<file path="src/rtl/int_request_ctrl.sv">
// int_request_ctrl: CPU interrupt requester with sync/edge detect, pending latch, priority pick and ack/done handshake.
// Optional source masking via `define INT_MASK_EN (adds IRQ_MASK). A line already high at reset release is counted as a rise.
module int_request_ctrl #(
  parameter int NUM_SRC = 4,
  parameter int VEC_W   = (NUM_SRC > 1) ? $clog2(NUM_SRC) : 1
) (
  input  logic               CLK,
  input  logic               RST_N,
  input  logic [NUM_SRC-1:0] IRQ_IN,
  input  logic               I_EN,
  input  logic               INT_ACK,
  input  logic               INT_DONE,
`ifdef INT_MASK_EN
  input  logic [NUM_SRC-1:0] IRQ_MASK,
`endif
  output logic               INTR,
  output logic [VEC_W-1:0]   INT_VEC,
  output logic [NUM_SRC-1:0] PENDING,
  output logic               IN_SERVICE
);
  typedef enum logic [1:0] {IDLE, REQ, SERVICE} state_t;
  state_t state_q, state_d;
  logic [NUM_SRC-1:0] sync1_q, sync2_q, prev_q, pending_q, pending_d, rise, elig, clr;
  logic intr_q, intr_d, svc_q, svc_d, win_vld;
  logic [VEC_W-1:0] vec_q, vec_d, win_idx;
  assign rise = sync2_q & ~prev_q;
`ifdef INT_MASK_EN
  assign elig = pending_q & IRQ_MASK;
`else
  assign elig = pending_q;
`endif
  assign win_vld = |elig;
  always_comb begin
    win_idx = '0;
    for (int i = NUM_SRC - 1; i >= 0; i--)
      if (elig[i]) win_idx = VEC_W'(i);
  end
  always_comb begin
    state_d = state_q;
    intr_d  = intr_q;
    vec_d   = vec_q;
    svc_d   = svc_q;
    clr     = '0;
    case (state_q)
      IDLE:
        if (win_vld && I_EN) begin
          state_d = REQ;
          intr_d  = 1'b1;
          vec_d   = win_idx;
        end
      REQ:
        if (INT_ACK) begin
          state_d = SERVICE;
          intr_d  = 1'b0;
          svc_d   = 1'b1;
          clr     = NUM_SRC'(1) << vec_q;
        end else if (!I_EN) begin
          state_d = IDLE;
          intr_d  = 1'b0;
        end
      SERVICE:
        if (INT_DONE) begin
          state_d = IDLE;
          svc_d   = 1'b0;
        end
      default: state_d = IDLE;
    endcase
    // a fresh edge in the ack cycle survives the clear
    pending_d = (pending_q & ~clr) | rise;
  end
  always_ff @(posedge CLK or negedge RST_N) begin
    if (!RST_N) begin
      sync1_q   <= '0;
      sync2_q   <= '0;
      prev_q    <= '0;
      pending_q <= '0;
      state_q   <= IDLE;
      intr_q    <= 1'b0;
      vec_q     <= '0;
      svc_q     <= 1'b0;
    end else begin
      sync1_q   <= IRQ_IN;
      sync2_q   <= sync1_q;
      prev_q    <= sync2_q;
      pending_q <= pending_d;
      state_q   <= state_d;
      intr_q    <= intr_d;
      vec_q     <= vec_d;
      svc_q     <= svc_d;
    end
  end
  assign INTR       = intr_q;
  assign INT_VEC    = vec_q;
  assign PENDING    = pending_q;
  assign IN_SERVICE = svc_q;
endmodule
</file>
<file path="config.mk">
export PLATFORM = asap7
export DESIGN_NAME = int_request_ctrl
export DESIGN_NICKNAME = d
export VERILOG_FILES = /design/src/rtl/int_request_ctrl.sv
export SDC_FILE = /design/constraint.sdc
export NUM_CORES = 1
export LEC_CHECK = 0
export BUFFER_PORTS_ARGS = -buffer_cell BUFx2_ASAP7_75t_R
export CAP_MARGIN = 10
export CORE_UTILIZATION = 54
export CORNER = WC
export CTS_CLUSTER_DIAMETER = 15
export DETAILED_ROUTE_END_ITERATION = 12
export HOLD_SLACK_MARGIN = 5.0
export PLACE_DENSITY = 0.78
export SLEW_MARGIN = 10
export SYNTH_ARGS = -nofsm -noshare
export SYNTH_HDL_FRONTEND = slang
export SYNTH_SLANG_ARGS = --single-unit
</file>
<file path="constraint.sdc">
# times in ps, capacitances in fF
create_clock -name CLK -period 320 [get_ports CLK]
set_input_delay 64 -clock CLK [delete_from_list [all_inputs] [get_ports CLK]]
set_output_delay 64 -clock CLK [all_outputs]
set_load 3 [all_outputs]
</file>
<file path="asap7_excerpts/config.mk">
# From asap7/config.mk (excerpt)
# A value set with ?= is a default, which the design's own settings replace.
export DONT_USE_CELLS          = *x1p*_ASAP7* *xp*_ASAP7*
export DONT_USE_CELLS          += SDF* ICG*
export MIN_ROUTING_LAYER       ?= M2
export MIN_CLK_ROUTING_LAYER   ?= M4
export MAX_ROUTING_LAYER       ?= M7
</file>
<file path="asap7_excerpts/tech.lef">
# From asap7/lef/asap7_tech_1x_201209.lef (excerpt)
LAYER M1
  TYPE ROUTING ;
  DIRECTION VERTICAL ;
  PITCH 0.036 ;
  WIDTH 0.018 ;
END M1
LAYER M2
  TYPE ROUTING ;
  DIRECTION HORIZONTAL ;
  WIDTH 0.018 ;
  PITCH 0.045 0.036 ;
END M2
LAYER M3
  TYPE ROUTING ;
  DIRECTION VERTICAL ;
  PITCH 0.036 ;
  WIDTH 0.018 ;
END M3
LAYER M4
  TYPE ROUTING ;
  DIRECTION HORIZONTAL ;
  PITCH 0.048 ;
  WIDTH 0.024 ;
END M4
LAYER M5
  TYPE ROUTING ;
  DIRECTION VERTICAL ;
  PITCH 0.048 ;
  WIDTH 0.024 ;
END M5
LAYER M6
  TYPE ROUTING ;
  DIRECTION HORIZONTAL ;
  PITCH 0.064 ;
  WIDTH 0.032 ;
END M6
LAYER M7
  TYPE ROUTING ;
  DIRECTION VERTICAL ;
  PITCH 0.064 ;
  WIDTH 0.032 ;
  TYPE ROUTING ;
  DIRECTION VERTICAL ;
END M7
# From asap7/lef/asap7sc7p5t_28_R_1x_220121a.lef (excerpt)
SITE asap7sc7p5t
  CLASS CORE ;
  SIZE 0.054 BY 0.270 ;
END asap7sc7p5t
</file>
<file path="asap7_excerpts/setRC.tcl">
# From asap7/setRC.tcl (excerpt)
# Resistance in kohm and capacitance in fF, per um of wire. Final timing uses extracted values instead.
set_layer_rc -layer M2 -resistance 4.62311E-02 -capacitance 1.84542E-01
set_layer_rc -layer M3 -resistance 3.63251E-02 -capacitance 1.53955E-01
set_layer_rc -layer M4 -resistance 2.03083E-02 -capacitance 1.89434E-01
set_layer_rc -layer M5 -resistance 1.93005E-02 -capacitance 1.71593E-01
set_layer_rc -layer M6 -resistance 1.18619E-02 -capacitance 1.76146E-01
set_layer_rc -layer M7 -resistance 1.25311E-02 -capacitance 1.47030E-01
set_wire_rc -signal -resistance 3.23151E-02 -capacitance 1.73323E-01
set_wire_rc -clock -resistance 5.13971E-02 -capacitance 1.44549E-01
</file>
<file path="asap7_excerpts/cells.lib">
/* Excerpt of the cell library that the flow read, with its values unchanged. Cells: for some kinds
   of gate, the type with the most instances after synthesis of the first run. It also covers part
   of the worst setup path after layout of the first run. Delay tables are given for some arcs of
   that path. Units and nominal conditions, the same in each file, are given once. Everything else
   is left out. */
/* asap7/lib/NLDM/asap7sc7p5t_AO_RVT_SS_nldm_211120.lib.gz */
library (asap7sc7p5t_AO_RVT_SS_nldm_211120) {
  delay_model : table_lookup;
  capacitive_load_unit (1,ff);
  leakage_power_unit : "1pW";
  time_unit : "1ps";
  voltage_unit : "1V";
  nom_temperature : 100;
  nom_voltage : 0.63;
  operating_conditions (PVT_0P63V_100C) {
    process : 1;
    temperature : 100;
    voltage : 0.63;
  }
  cell (AO21x1_ASAP7_75t_R) {
    area : 0.08748;
    leakage_power () {
      value : 1595.57;
    }
    pin (Y) {
      direction : output;
      function : "(A1 * A2) + (B)";
    }
    pin (A1) {
      direction : input;
      capacitance : 0.514506;
    }
    pin (A2) {
      direction : input;
      capacitance : 0.528252;
    }
    pin (B) {
      direction : input;
      capacitance : 0.529141;
    }
  }
}
/* asap7/lib/NLDM/asap7sc7p5t_INVBUF_RVT_SS_nldm_220122.lib.gz */
library (asap7sc7p5t_INVBUF_RVT_SS_nldm_211120) {
  lu_table_template (delay_template_7x7_x1) {
    variable_1 : input_net_transition;
    variable_2 : total_output_net_capacitance;
  }
  cell (BUFx2_ASAP7_75t_R) {
    area : 0.0729;
    pin (Y) {
      direction : output;
      function : "A";
      timing () {
        related_pin : "A";
        timing_sense : positive_unate;
        timing_type : combinational;
        cell_rise (delay_template_7x7_x1) {
          index_1 ("5, 10, 20, 40, 80, 160, 320");
          index_2 ("1.44, 2.88, 5.76, 11.52, 23.04, 46.08, 92.16");
          values ( \
            "24.4071, 29.7048, 39.3654, 58.0474, 95.0163, 168.819, 316.285", \
            "26.3042, 31.6256, 41.1868, 59.9505, 96.839, 170.67, 318.201", \
            "29.897, 35.1704, 44.8399, 63.53, 100.531, 174.337, 321.807", \
            "36.702, 41.9959, 51.6744, 70.2806, 107.291, 181.112, 328.579", \
            "46.8935, 52.3365, 62.1418, 80.8792, 117.768, 191.583, 339.081", \
            "60.9308, 66.7068, 76.5867, 95.437, 132.318, 205.994, 353.48", \
            "79.8397, 86.3696, 96.8407, 115.442, 152.355, 226.391, 373.977" \
          );
        }
      }
    }
    pin (A) {
      direction : input;
      capacitance : 0.5065;
    }
  }
  cell (INVx1_ASAP7_75t_R) {
    area : 0.04374;
    leakage_power () {
      value : 707.158;
    }
    pin (Y) {
      direction : output;
      function : "!A";
    }
    pin (A) {
      direction : input;
      capacitance : 0.578766;
    }
  }
}
/* asap7/lib/NLDM/asap7sc7p5t_SEQ_RVT_SS_nldm_220123.lib */
library (asap7sc7p5t_SEQ_RVT_SS_nldm_220123) {
  lu_table_template (delay_template_7x7) {
    variable_1 : input_net_transition;
    variable_2 : total_output_net_capacitance;
  }
  cell (DFFASRHQNx1_ASAP7_75t_R) {
    area : 0.37908;
    leakage_power () {
      value : 4004.39;
    }
    pin (QN) {
      direction : output;
      function : "IQN";
      timing () {
        related_pin : "CLK";
        timing_sense : non_unate;
        timing_type : rising_edge;
        cell_fall (delay_template_7x7) {
          index_1 ("5, 10, 20, 40, 80, 160, 320");
          index_2 ("0.72, 1.44, 2.88, 5.76, 11.52, 23.04, 46.08");
          values ( \
            "80.3453, 89.6984, 103.894, 124.444, 157.11, 215.258, 327.35", \
            "82.1774, 91.5516, 105.75, 126.286, 158.988, 217.08, 329.112", \
            "85.879, 95.2297, 109.433, 129.978, 162.66, 220.817, 332.963", \
            "92.7843, 102.134, 116.347, 136.878, 169.595, 227.733, 339.94", \
            "103.8, 113.186, 127.4, 147.952, 180.674, 238.76, 350.848", \
            "119.48, 128.851, 143.06, 163.615, 196.357, 254.443, 366.515", \
            "141.763, 151.05, 165.217, 185.76, 218.484, 276.574, 388.898" \
          );
        }
      }
    }
    pin (CLK) {
      direction : input;
      capacitance : 0.433982;
    }
    pin (D) {
      direction : input;
      capacitance : 0.527811;
    }
    pin (RESETN) {
      direction : input;
      capacitance : 0.704025;
    }
    pin (SETN) {
      direction : input;
      capacitance : 1.02641;
    }
    ff (IQN,IQNN) {
      clear : "!SETN";
      clocked_on : "CLK";
      next_state : "!D";
      preset : "!RESETN";
    }
  }
}
</file>
* Use of the excerpt's cells after synthesis of the first run *
cells by type
  library cell                   number  total area (µm²)
  DFFASRHQNx1                    22      8.340
  INVx1                          16      0.700
  AO21x1                         5       0.437
  types not in the excerpt (16)  28      3.164
  all cells                      71      12.641

* Slew, load and delay along the final worst setup path of the first run *
Loads are pin plus wire capacitance. Wire resistance can move a delay away from a plain table lookup.

start of the path
  path type = register to output
  launch clock arrival = 69.0 ps

arcs
  library cell  timing arc  edges         input wire delay (ps)  input transition (ps)  fanout  output load (fF)  arc delay (ps)
  DFFASRHQNx1   CLK to QN   rise to fall  0.0                    53.8                   2       2.11              112.4
  INVx2         A to Y      fall to rise  0.4                    53.0                   3       1.97              23.9
  BUFx2         A to Y      rise to rise  0.2                    28.7                   1       3.09              38.7

at the end point
  arrival time = 244.8 ps
  required time = 256.0 ps
  path slack = 11.2 ps

==> results of run 1 <==
[state kept, by name (all words and copies together) (netlist names)]
signal / flops
INTR: 1
INT_VEC: 2
IN_SERVICE: 1
PENDING: 4
prev_q: 4
state_q: 2
sync1_q: 4
sync2_q: 4
[stage by stage]
| step | hold WS [ps] | area (um^2) | total power [mW] |
|---|---|---|---|
| floorplan | 35.8 | 13.6 | 0.0994 |
| global placement | 67.3 | 15.6 | 0.110 |
| detailed placement | 68.1 | 15.6 | 0.111 |
| CTS | 10.7 | 16.8 | 0.148 |
| global route | 5.91 | 17.0 | 0.154 |
| finish | 11.4 | 17.0 | 0.149 |
[cell type report]
cell class	count	area share
Clock buffer	4	0.0232
Inverter	19	0.0559
Multi-Input combinational cell	28	0.188
Sequential cell	22	0.492
Tap cell	34	0.0585
Tie cell	22	0.0567
Timing Repair Buffer	29	0.126
[final timing paths]
kind,start,to,slack (ps)
worst max-delay path,PENDING[2]$_DFF_PN0_,PENDING[2],11
worst min-delay path,IRQ_IN[2],sync1_q[2]$_DFF_PN0_,11
worst max register to register,PENDING[0]$_DFF_PN0_,state_q[0]$_DFFE_PN0P_,32
worst min register to register,sync1_q[3]$_DFF_PN0_,sync2_q[3]$_DFF_PN0_,63
max in group asynchronous,RST_N,state_q[1]$_DFFE_PN0P_,255
min in group asynchronous,RST_N,prev_q[0]$_DFF_PN0_,25
[per-layer routing]
metal / up-vias / global-route usage
M1: 317 / -
M2: 441 / 0.122
M3: 54 / 0.126
M4: 13 / 0.0296
M5: 0 / 0.0273
M6: 0 / 0
M7: - / 0
[logic make-up after synthesis]
family | after synthesis | synth area share
flops | 22 | 0.660
buf+inv | 20 | 0.0842
compound gates | 15 | 0.144
simple gates | 13 | 0.108
other cells | 1 | 0.00346
[power by group]
| group | switching, mW | total (mW) | leakage [nW] | internal [mW] |
|---|---|---|---|---|
| Sequential | 0.00643 | 0.0707 | 56.5 | 0.0642 |
| Combinational | 0.0248 | 0.0448 | 75.4 | 0.0199 |
| Clock | 0.0175 | 0.0333 | 6.13 | 0.0158 |
| Total | 0.0488 | 0.149 | 138 | 0.0998 |
[what timing repair did]
item                                   CTS  global route
setup buffers                            6             1
setup endpoints to repair                6             4
endpoints found under the hold margin   26             0
gates resized for setup                  0             3
hold buffers                             5             0
[placed cells by master (no fill, tap or decap), types with 2 or more instances in the layout]
cell	instances
BUFx2_ASAP7_75t_R	31
AO22x2_ASAP7_75t_R	4
DFFASRHQNx1_ASAP7_75t_R	22
AOI22x1_ASAP7_75t_R	3
OR5x1_ASAP7_75t_R	4
OAI21x1_ASAP7_75t_R	2
INVx1_ASAP7_75t_R	14
TIEHIx1_ASAP7_75t_R	22
INVx2_ASAP7_75t_R	3
AO21x1_ASAP7_75t_R	5
NAND2x1_ASAP7_75t_R	4
[worst reg2reg max path: stages (launching register included)]
cell and delay, ps:
DFFASRHQNx1_ASAP7_75t_R 111, BUFx2_ASAP7_75t_R 43, AND4x1_ASAP7_75t_R 34, NAND2x1_ASAP7_75t_R 20, AND4x2_ASAP7_75t_R 53
==> metrics.txt, run 1 <==
# TYPE chip_impl_metric gauge
chip_impl_info{name="outcome",value="complete, no violations"} 1
chip_impl_metric{name="m2Wirelength",unit="um"} 63
chip_impl_metric{name="clkTransAtPathRegs",unit="ps"} 54
chip_impl_metric{name="fillers",unit=""} 113
chip_impl_metric{name="first_iter_violations",unit=""} 9
chip_impl_metric{name="synth_cell_type_count",unit=""} 19
chip_impl_metric{name="die_x",unit="um"} 6.84
chip_impl_metric{name="min_period",unit="ps"} 309
chip_impl_metric{name="fp.coreArea",unit="um^2"} 22.1
chip_impl_metric{name="arrival",unit="ps"} 245
chip_impl_info{name="worstPathCellList",value="INVx2 > BUFx2"} 1
chip_impl_metric{name="power.static_leakage",unit="nW"} 138
chip_impl_metric{name="netlist_instances",unit=""} 71
chip_impl_metric{name="htree_levels",unit=""} 1
chip_impl_info{name="critical_path_class",value="reg -> out"} 1
chip_impl_info{name="rsz0062_at_grt",value="false"} 1
chip_impl_metric{name="drt_first_pass_iters",unit=""} 2
chip_impl_metric{name="m3_length",unit="um"} 105
chip_impl_metric{name="wl_per_cell",unit="um"} 1.28
chip_impl_metric{name="drt_wl_total",unit="um"} 203
chip_impl_metric{name="place.port_buffers",unit=""} 16
chip_impl_metric{name="finalWeightedCongestion",unit=""} 0.480
chip_impl_metric{name="setup_total_negative_slack",unit="ps"} 0
chip_impl_metric{name="globalRoute.totalOverflow",unit=""} 0
chip_impl_metric{name="vias",unit=""} 825
chip_impl_metric{name="clk_path_buf_depth",unit=""} 2
chip_impl_metric{name="dp_hpwl",unit="um"} 154
chip_impl_info{name="worst_setup_path_start_kind",value="flop"} 1
chip_impl_metric{name="rows",unit=""} 17
chip_impl_metric{name="viasPerCell",unit=""} 5.22
chip_impl_metric{name="post-place-cells",unit=""} 142
chip_impl_metric{name="least_margin_pin_slew",unit="ps"} 136
chip_impl_metric{name="timing.final.hold_violations",unit=""} 0
chip_impl_metric{name="globalRouteTotalUtil",unit=""} 0.0618
chip_impl_metric{name="dr_wl_m4",unit="um"} 24
chip_impl_info{name="synthMostInstantiatedCell",value="DFFASRHQNx1_ASAP7_75t_R"} 1
chip_impl_info{name="yosys-top-cells-count",value="22 x DFFASRHQNx1_ASAP7_75t_R, 16 x INVx1_ASAP7_75t_R, 5 x AO21x1_ASAP7_75t_R"} 1
chip_impl_metric{name="grt_first_pass_wirelength",unit="um"} 338
chip_impl_metric{name="timing.reg2reg.worst_path_depth",unit=""} 4
chip_impl_metric{name="clock-skew-final",unit="ps"} 7.02
chip_impl_metric{name="layout-drive-gt1-share",unit=""} 0.347
chip_impl_metric{name="effective_utilization_at_floorplan",unit=""} 0.573
chip_impl_info{name="synth_flop_cell",value="DFFASRHQNx1_ASAP7_75t_R"} 1
chip_impl_info{name="synth.top_cells.by_area",value="DFFASRHQNx1_ASAP7_75t_R 66%, INVx1_ASAP7_75t_R 5.5%, AO22x2_ASAP7_75t_R 4.6%, OR5x1_ASAP7_75t_R 3.7%, AO21x1_ASAP7_75t_R 3.5%"} 1
chip_impl_info{name="routed.top_layer",value="M5"} 1
chip_impl_metric{name="nets",unit=""} 134
chip_impl_metric{name="layout.area.seq",unit="um^2"} 8.34
chip_impl_metric{name="synth.yosys.warnings",unit=""} 1
chip_impl_info{name="synth.largest_area_cell",value="DFFASRHQNx1_ASAP7_75t_R"} 1
chip_impl_metric{name="final_core_util",unit=""} 0.769
chip_impl_metric{name="cts-buffers-inserted",unit=""} 3
chip_impl_metric{name="multi_input_area",unit="um^2"} 3.19
chip_impl_metric{name="maxCapViolCount",unit=""} 0
chip_impl_metric{name="floorplan.die.height",unit="um"} 6.84
chip_impl_metric{name="synth.top_cell.area_share",unit=""} 0.660
chip_impl_metric{name="placement.setup.worst_slack",unit="ps"} 43.2
chip_impl_metric{name="netlist_area_pre_place",unit="um^2"} 12.6
chip_impl_metric{name="drc_errors",unit=""} 0
chip_impl_metric{name="data_required_time_of_the_worst_path",unit="ps"} 256
chip_impl_info{name="worst_setup_path_end_kind",value="primary output"} 1
chip_impl_info{name="clockRootBuffer",value="BUFx2_ASAP7_75t_R"} 1
chip_impl_metric{name="timing.hold.worst_path_depth",unit=""} 2
chip_impl_metric{name="layout_worst_path_cycle_share",unit=""} 0.965
chip_impl_metric{name="instances_no_fill",unit=""} 158
chip_impl_metric{name="worst_ir_drop_vdd",unit="V"} 0.00420
chip_impl_metric{name="maxSlewViolCount",unit=""} 0
chip_impl_metric{name="max_stage_delay",unit="ps"} 112
chip_impl_metric{name="max_freq",unit="MHz"} 3240
chip_impl_metric{name="layout-area-overhead-vs-synth",unit="%"} 34.1
chip_impl_metric{name="final_critical_path_setup_slack",unit="ps"} 11.2
chip_impl_info{name="cp_slowest_cell",value="DFFASRHQNx1_ASAP7_75t_R"} 1
chip_impl_metric{name="critical_path_depth",unit=""} 2
chip_impl_metric{name="synth_sequential_area_ratio",unit=""} 0.660
chip_impl_info{name="cts_tree",value="done"} 1
chip_impl_metric{name="number_of_synthesized_register_bits",unit=""} 22
chip_impl_metric{name="final-setup-viol-count",unit=""} 0
chip_impl_info{name="worst_hold_path_type",value="in -> reg"} 1
chip_impl_metric{name="async_flop_share",unit=""} 1.00
chip_impl_metric{name="clock_latency",unit="ps"} 69
chip_impl_metric{name="timing.slew.headroom",unit=""} 0.576
chip_impl_metric{name="via_count_of_the_first_global_routing_pass",unit=""} 819
chip_impl_metric{name="worstPathMaxFanout",unit=""} 3
chip_impl_metric{name="floorplan.die_area",unit="um^2"} 46.8
chip_impl_metric{name="ant_nets",unit=""} 0
chip_impl_metric{name="postSynthAreaPerCell",unit="um^2"} 0.178
chip_impl_info{name="crit_family",value="flip-flops"} 1
chip_impl_metric{name="power-per-cell-area",unit="nW/um^2"} 8770
chip_impl_metric{name="path_buf_inv",unit=""} 2
chip_impl_metric{name="num_antenna_cells",unit=""} 0
chip_impl_metric{name="cts_num_sinks",unit=""} 22
chip_impl_metric{name="grt_start_max_net_pins",unit=""} 23
chip_impl_metric{name="ioPinCount",unit=""} 17
Note: power is estimated with default switching activity, not from simulation.
==> run 2, diff against run 1 <==
clock period = 351 ps   (was 320 ps; I/O delays follow)
==> run 2 against run 1 <==
Flip-flop and latch count unchanged. Clock power is 8.1% lower. Sequential power is 5.9% lower. Die area stayed put. Worst hold slack lost 1.8 ps. Total power down 11%. Utilization is 2.2 points lower. Final cell count is 3.8% lower. Largest cell class unchanged. Highest routed layer unchanged.
==> metrics.txt, run 2 (synthesized netlist as in run 1, its figures left out) <==
# TYPE chip_impl_metric gauge
chip_impl_metric{name="globalRouteTotalUtil",unit=""} 0.0551
chip_impl_metric{name="nets",unit=""} 128
chip_impl_metric{name="rows",unit=""} 17
chip_impl_metric{name="clock_latency",unit="ps"} 69
chip_impl_metric{name="share_clk_of_total_power",unit=""} 0.232
chip_impl_info{name="worst_setup_path_start_kind",value="flop"} 1
chip_impl_metric{name="power.switching",unit="uW"} 43.7
chip_impl_metric{name="max_stage_delay",unit="ps"} 115
chip_impl_metric{name="layout-drive-gt1-share",unit=""} 0.297
chip_impl_metric{name="worstPathMaxFanout",unit=""} 3
chip_impl_info{name="worst_hold_path_type",value="in -> async"} 1
chip_impl_metric{name="ioPinCount",unit=""} 17
chip_impl_info{name="outcome",value="complete, no violations"} 1
chip_impl_metric{name="fillers",unit=""} 122
chip_impl_metric{name="final_critical_path_setup_slack",unit="ps"} 19.7
chip_impl_metric{name="floorplan.die_area",unit="um^2"} 46.8
chip_impl_metric{name="maxCapViolCount",unit=""} 0
chip_impl_metric{name="stdcell_area",unit="um^2"} 16.5
chip_impl_info{name="cp_slowest_cell",value="DFFASRHQNx1_ASAP7_75t_R"} 1
chip_impl_metric{name="place.port_buffers",unit=""} 16
chip_impl_metric{name="power.share.switching",unit=""} 0.331
chip_impl_metric{name="finalWeightedCongestion",unit=""} 0.481
chip_impl_metric{name="effective_utilization_at_floorplan",unit=""} 0.573
chip_impl_metric{name="clk_path_buf_depth",unit=""} 2
chip_impl_metric{name="clock-skew-final",unit="ps"} 7.30
chip_impl_metric{name="timing.slew.headroom",unit=""} 0.567
chip_impl_metric{name="ant_nets",unit=""} 0
chip_impl_metric{name="cts-buffers-inserted",unit=""} 3
chip_impl_metric{name="viasPerCell",unit=""} 5.45
chip_impl_metric{name="num_antenna_cells",unit=""} 0
chip_impl_metric{name="htree_levels",unit=""} 1
chip_impl_metric{name="setup_total_negative_slack",unit="ps"} 0
chip_impl_metric{name="placement.setup.worst_slack",unit="ps"} 60.1
chip_impl_info{name="cts_tree",value="done"} 1
chip_impl_info{name="critical_path_class",value="reg -> out"} 1
chip_impl_metric{name="layout-area-overhead-vs-synth",unit="%"} 30.3
chip_impl_info{name="worstPathCellList",value="INVx1 > BUFx2"} 1
chip_impl_metric{name="maxSlewViolCount",unit=""} 0
chip_impl_metric{name="cts_num_sinks",unit=""} 22
chip_impl_metric{name="vias",unit=""} 829
chip_impl_metric{name="grt_first_pass_wirelength",unit="um"} 304
chip_impl_metric{name="arrival",unit="ps"} 261
chip_impl_metric{name="dp_hpwl",unit="um"} 146
chip_impl_metric{name="first_iter_violations",unit=""} 26
chip_impl_metric{name="final-setup-viol-count",unit=""} 0
chip_impl_metric{name="via_count_of_the_first_global_routing_pass",unit=""} 772
chip_impl_metric{name="drt_wl_total",unit="um"} 193
chip_impl_metric{name="detailed_place.area",unit="um^2"} 15.6
chip_impl_info{name="rsz0062_at_grt",value="false"} 1
chip_impl_info{name="most-common-layout-cells",value="26 x BUFx2_ASAP7_75t_R, 22 x DFFASRHQNx1_ASAP7_75t_R, 22 x TIEHIx1_ASAP7_75t_R"} 1
chip_impl_metric{name="max_freq",unit="MHz"} 3020
chip_impl_metric{name="drt_first_pass_iters",unit=""} 2
chip_impl_metric{name="clkTransAtPathRegs",unit="ps"} 55
chip_impl_metric{name="power.share.combinational",unit=""} 0.265
chip_impl_metric{name="layout.area.seq",unit="um^2"} 8.34
chip_impl_metric{name="least_margin_pin_slew",unit="ps"} 139
chip_impl_metric{name="layout_worst_path_cycle_share",unit=""} 0.944
chip_impl_metric{name="grt_start_max_net_pins",unit=""} 23
chip_impl_metric{name="timing.final.hold_violations",unit=""} 0
chip_impl_metric{name="power.static_leakage",unit="nW"} 129
chip_impl_metric{name="wl_per_cell",unit="um"} 1.27
chip_impl_info{name="worst_setup_path_end_kind",value="primary output"} 1
chip_impl_metric{name="globalRoute.totalOverflow",unit=""} 0
chip_impl_info{name="clockRootBuffer",value="BUFx2_ASAP7_75t_R"} 1
chip_impl_metric{name="power_report.internal_total",unit="uW"} 88.2
chip_impl_metric{name="fp.coreArea",unit="um^2"} 22.1
chip_impl_metric{name="drc_errors",unit=""} 0
chip_impl_metric{name="die_x",unit="um"} 6.84
chip_impl_metric{name="seq_power_share",unit=""} 0.504
chip_impl_metric{name="data_required_time_of_the_worst_path",unit="ps"} 281
chip_impl_metric{name="floorplan.die.height",unit="um"} 6.84
chip_impl_metric{name="min_period",unit="ps"} 331
chip_impl_metric{name="worst_ir_drop_vdd",unit="V"} 0.00346
chip_impl_info{name="mostFrequentLayoutCell",value="BUFx2_ASAP7_75t_R"} 1
chip_impl_metric{name="multi_input_area",unit="um^2"} 3.19
chip_impl_metric{name="power-per-cell-area",unit="nW/um^2"} 8010
## run 2: cell count changes in the layout (fill, tap and decap cells not counted), sizes merged
| cell | change |
|---|---|
| BUF | -6 |
## run 2: layer usage
layer | vias to the layer above | routed length, um | part of all wire | track usage
M1 | 305 | - | - | -
M2 | 459 | 68 | 0.35 | 0.113
M5 | 0 | 10 | 0.052 | 0.0293
M7 | - | 0 | 0 | 0
M3 | 51 | 94 | 0.49 | 0.105
M6 | 0 | 0 | 0 | 0
M4 | 14 | 20 | 0.10 | 0.0276
## run 2: area by class of cell
class	count	area share
sequential	22	0.506
inverter	19	0.0558
timing repair buffer	23	0.102
tap	34	0.0602
clock buffer	4	0.0239
tie	22	0.0584
multi-input combinational	28	0.194
## run 2: power by group through the flow
stage          clock network [mW]  logic, mW  registers (mW)
2_1_floorplan                   0     0.0237          0.0669
3_3_place_gp                    0     0.0328          0.0680
3_5_place_dp                    0     0.0331          0.0682
4_1_cts                    0.0311     0.0338          0.0666
5_1_grt                    0.0325     0.0368          0.0671
6_report                   0.0306     0.0349          0.0665
## run 2: worst max-delay path, delay by kind of cell (launching register included)
kind	cells	cell delay, ps
buf+inv	2	78
flops	1	115
## run 2: repair_timing
action,in CTS,in global routing
resized for setup,0,0
setup endpoints to repair,0,1
setup buffers,0,2
endpoints found under the hold margin,4,0
hold buffers,4,0
## run 2: metrics by stage
step / std cells / utilization / total power, mW / hold WS, ps
2_1_floorplan: 92 / - / 0.0906 / 42.0
3_3_place_gp: 142 / 0.709 / 0.101 / 67.2
3_5_place_dp: 142 / 0.709 / 0.101 / 68.3
4_1_cts: 150 / 0.740 / 0.131 / 9.74
5_1_grt: 152 / 0.747 / 0.136 / 11.0
6_report: 152 / 0.747 / 0.132 / 9.59
## run 2: path summary, 6_finish.rpt
check	start	to	slack (ps)	cells past startpoint
min reg2reg	sync1_q[2]$_DFF_PN0_	sync2_q[2]$_DFF_PN0_	67	1
max	PENDING[0]$_DFF_PN0_	PENDING[0]	20	2
max reg2reg	state_q[0]$_DFFE_PN0P_	PENDING[3]$_DFF_PN0_	55	3
max in group asynchronous	RST_N	state_q[0]$_DFFE_PN0P_	301	1
min	RST_N	sync1_q[2]$_DFF_PN0_	10	1
min in group CLK	IRQ_IN[0]	sync1_q[0]$_DFF_PN0_	17	2
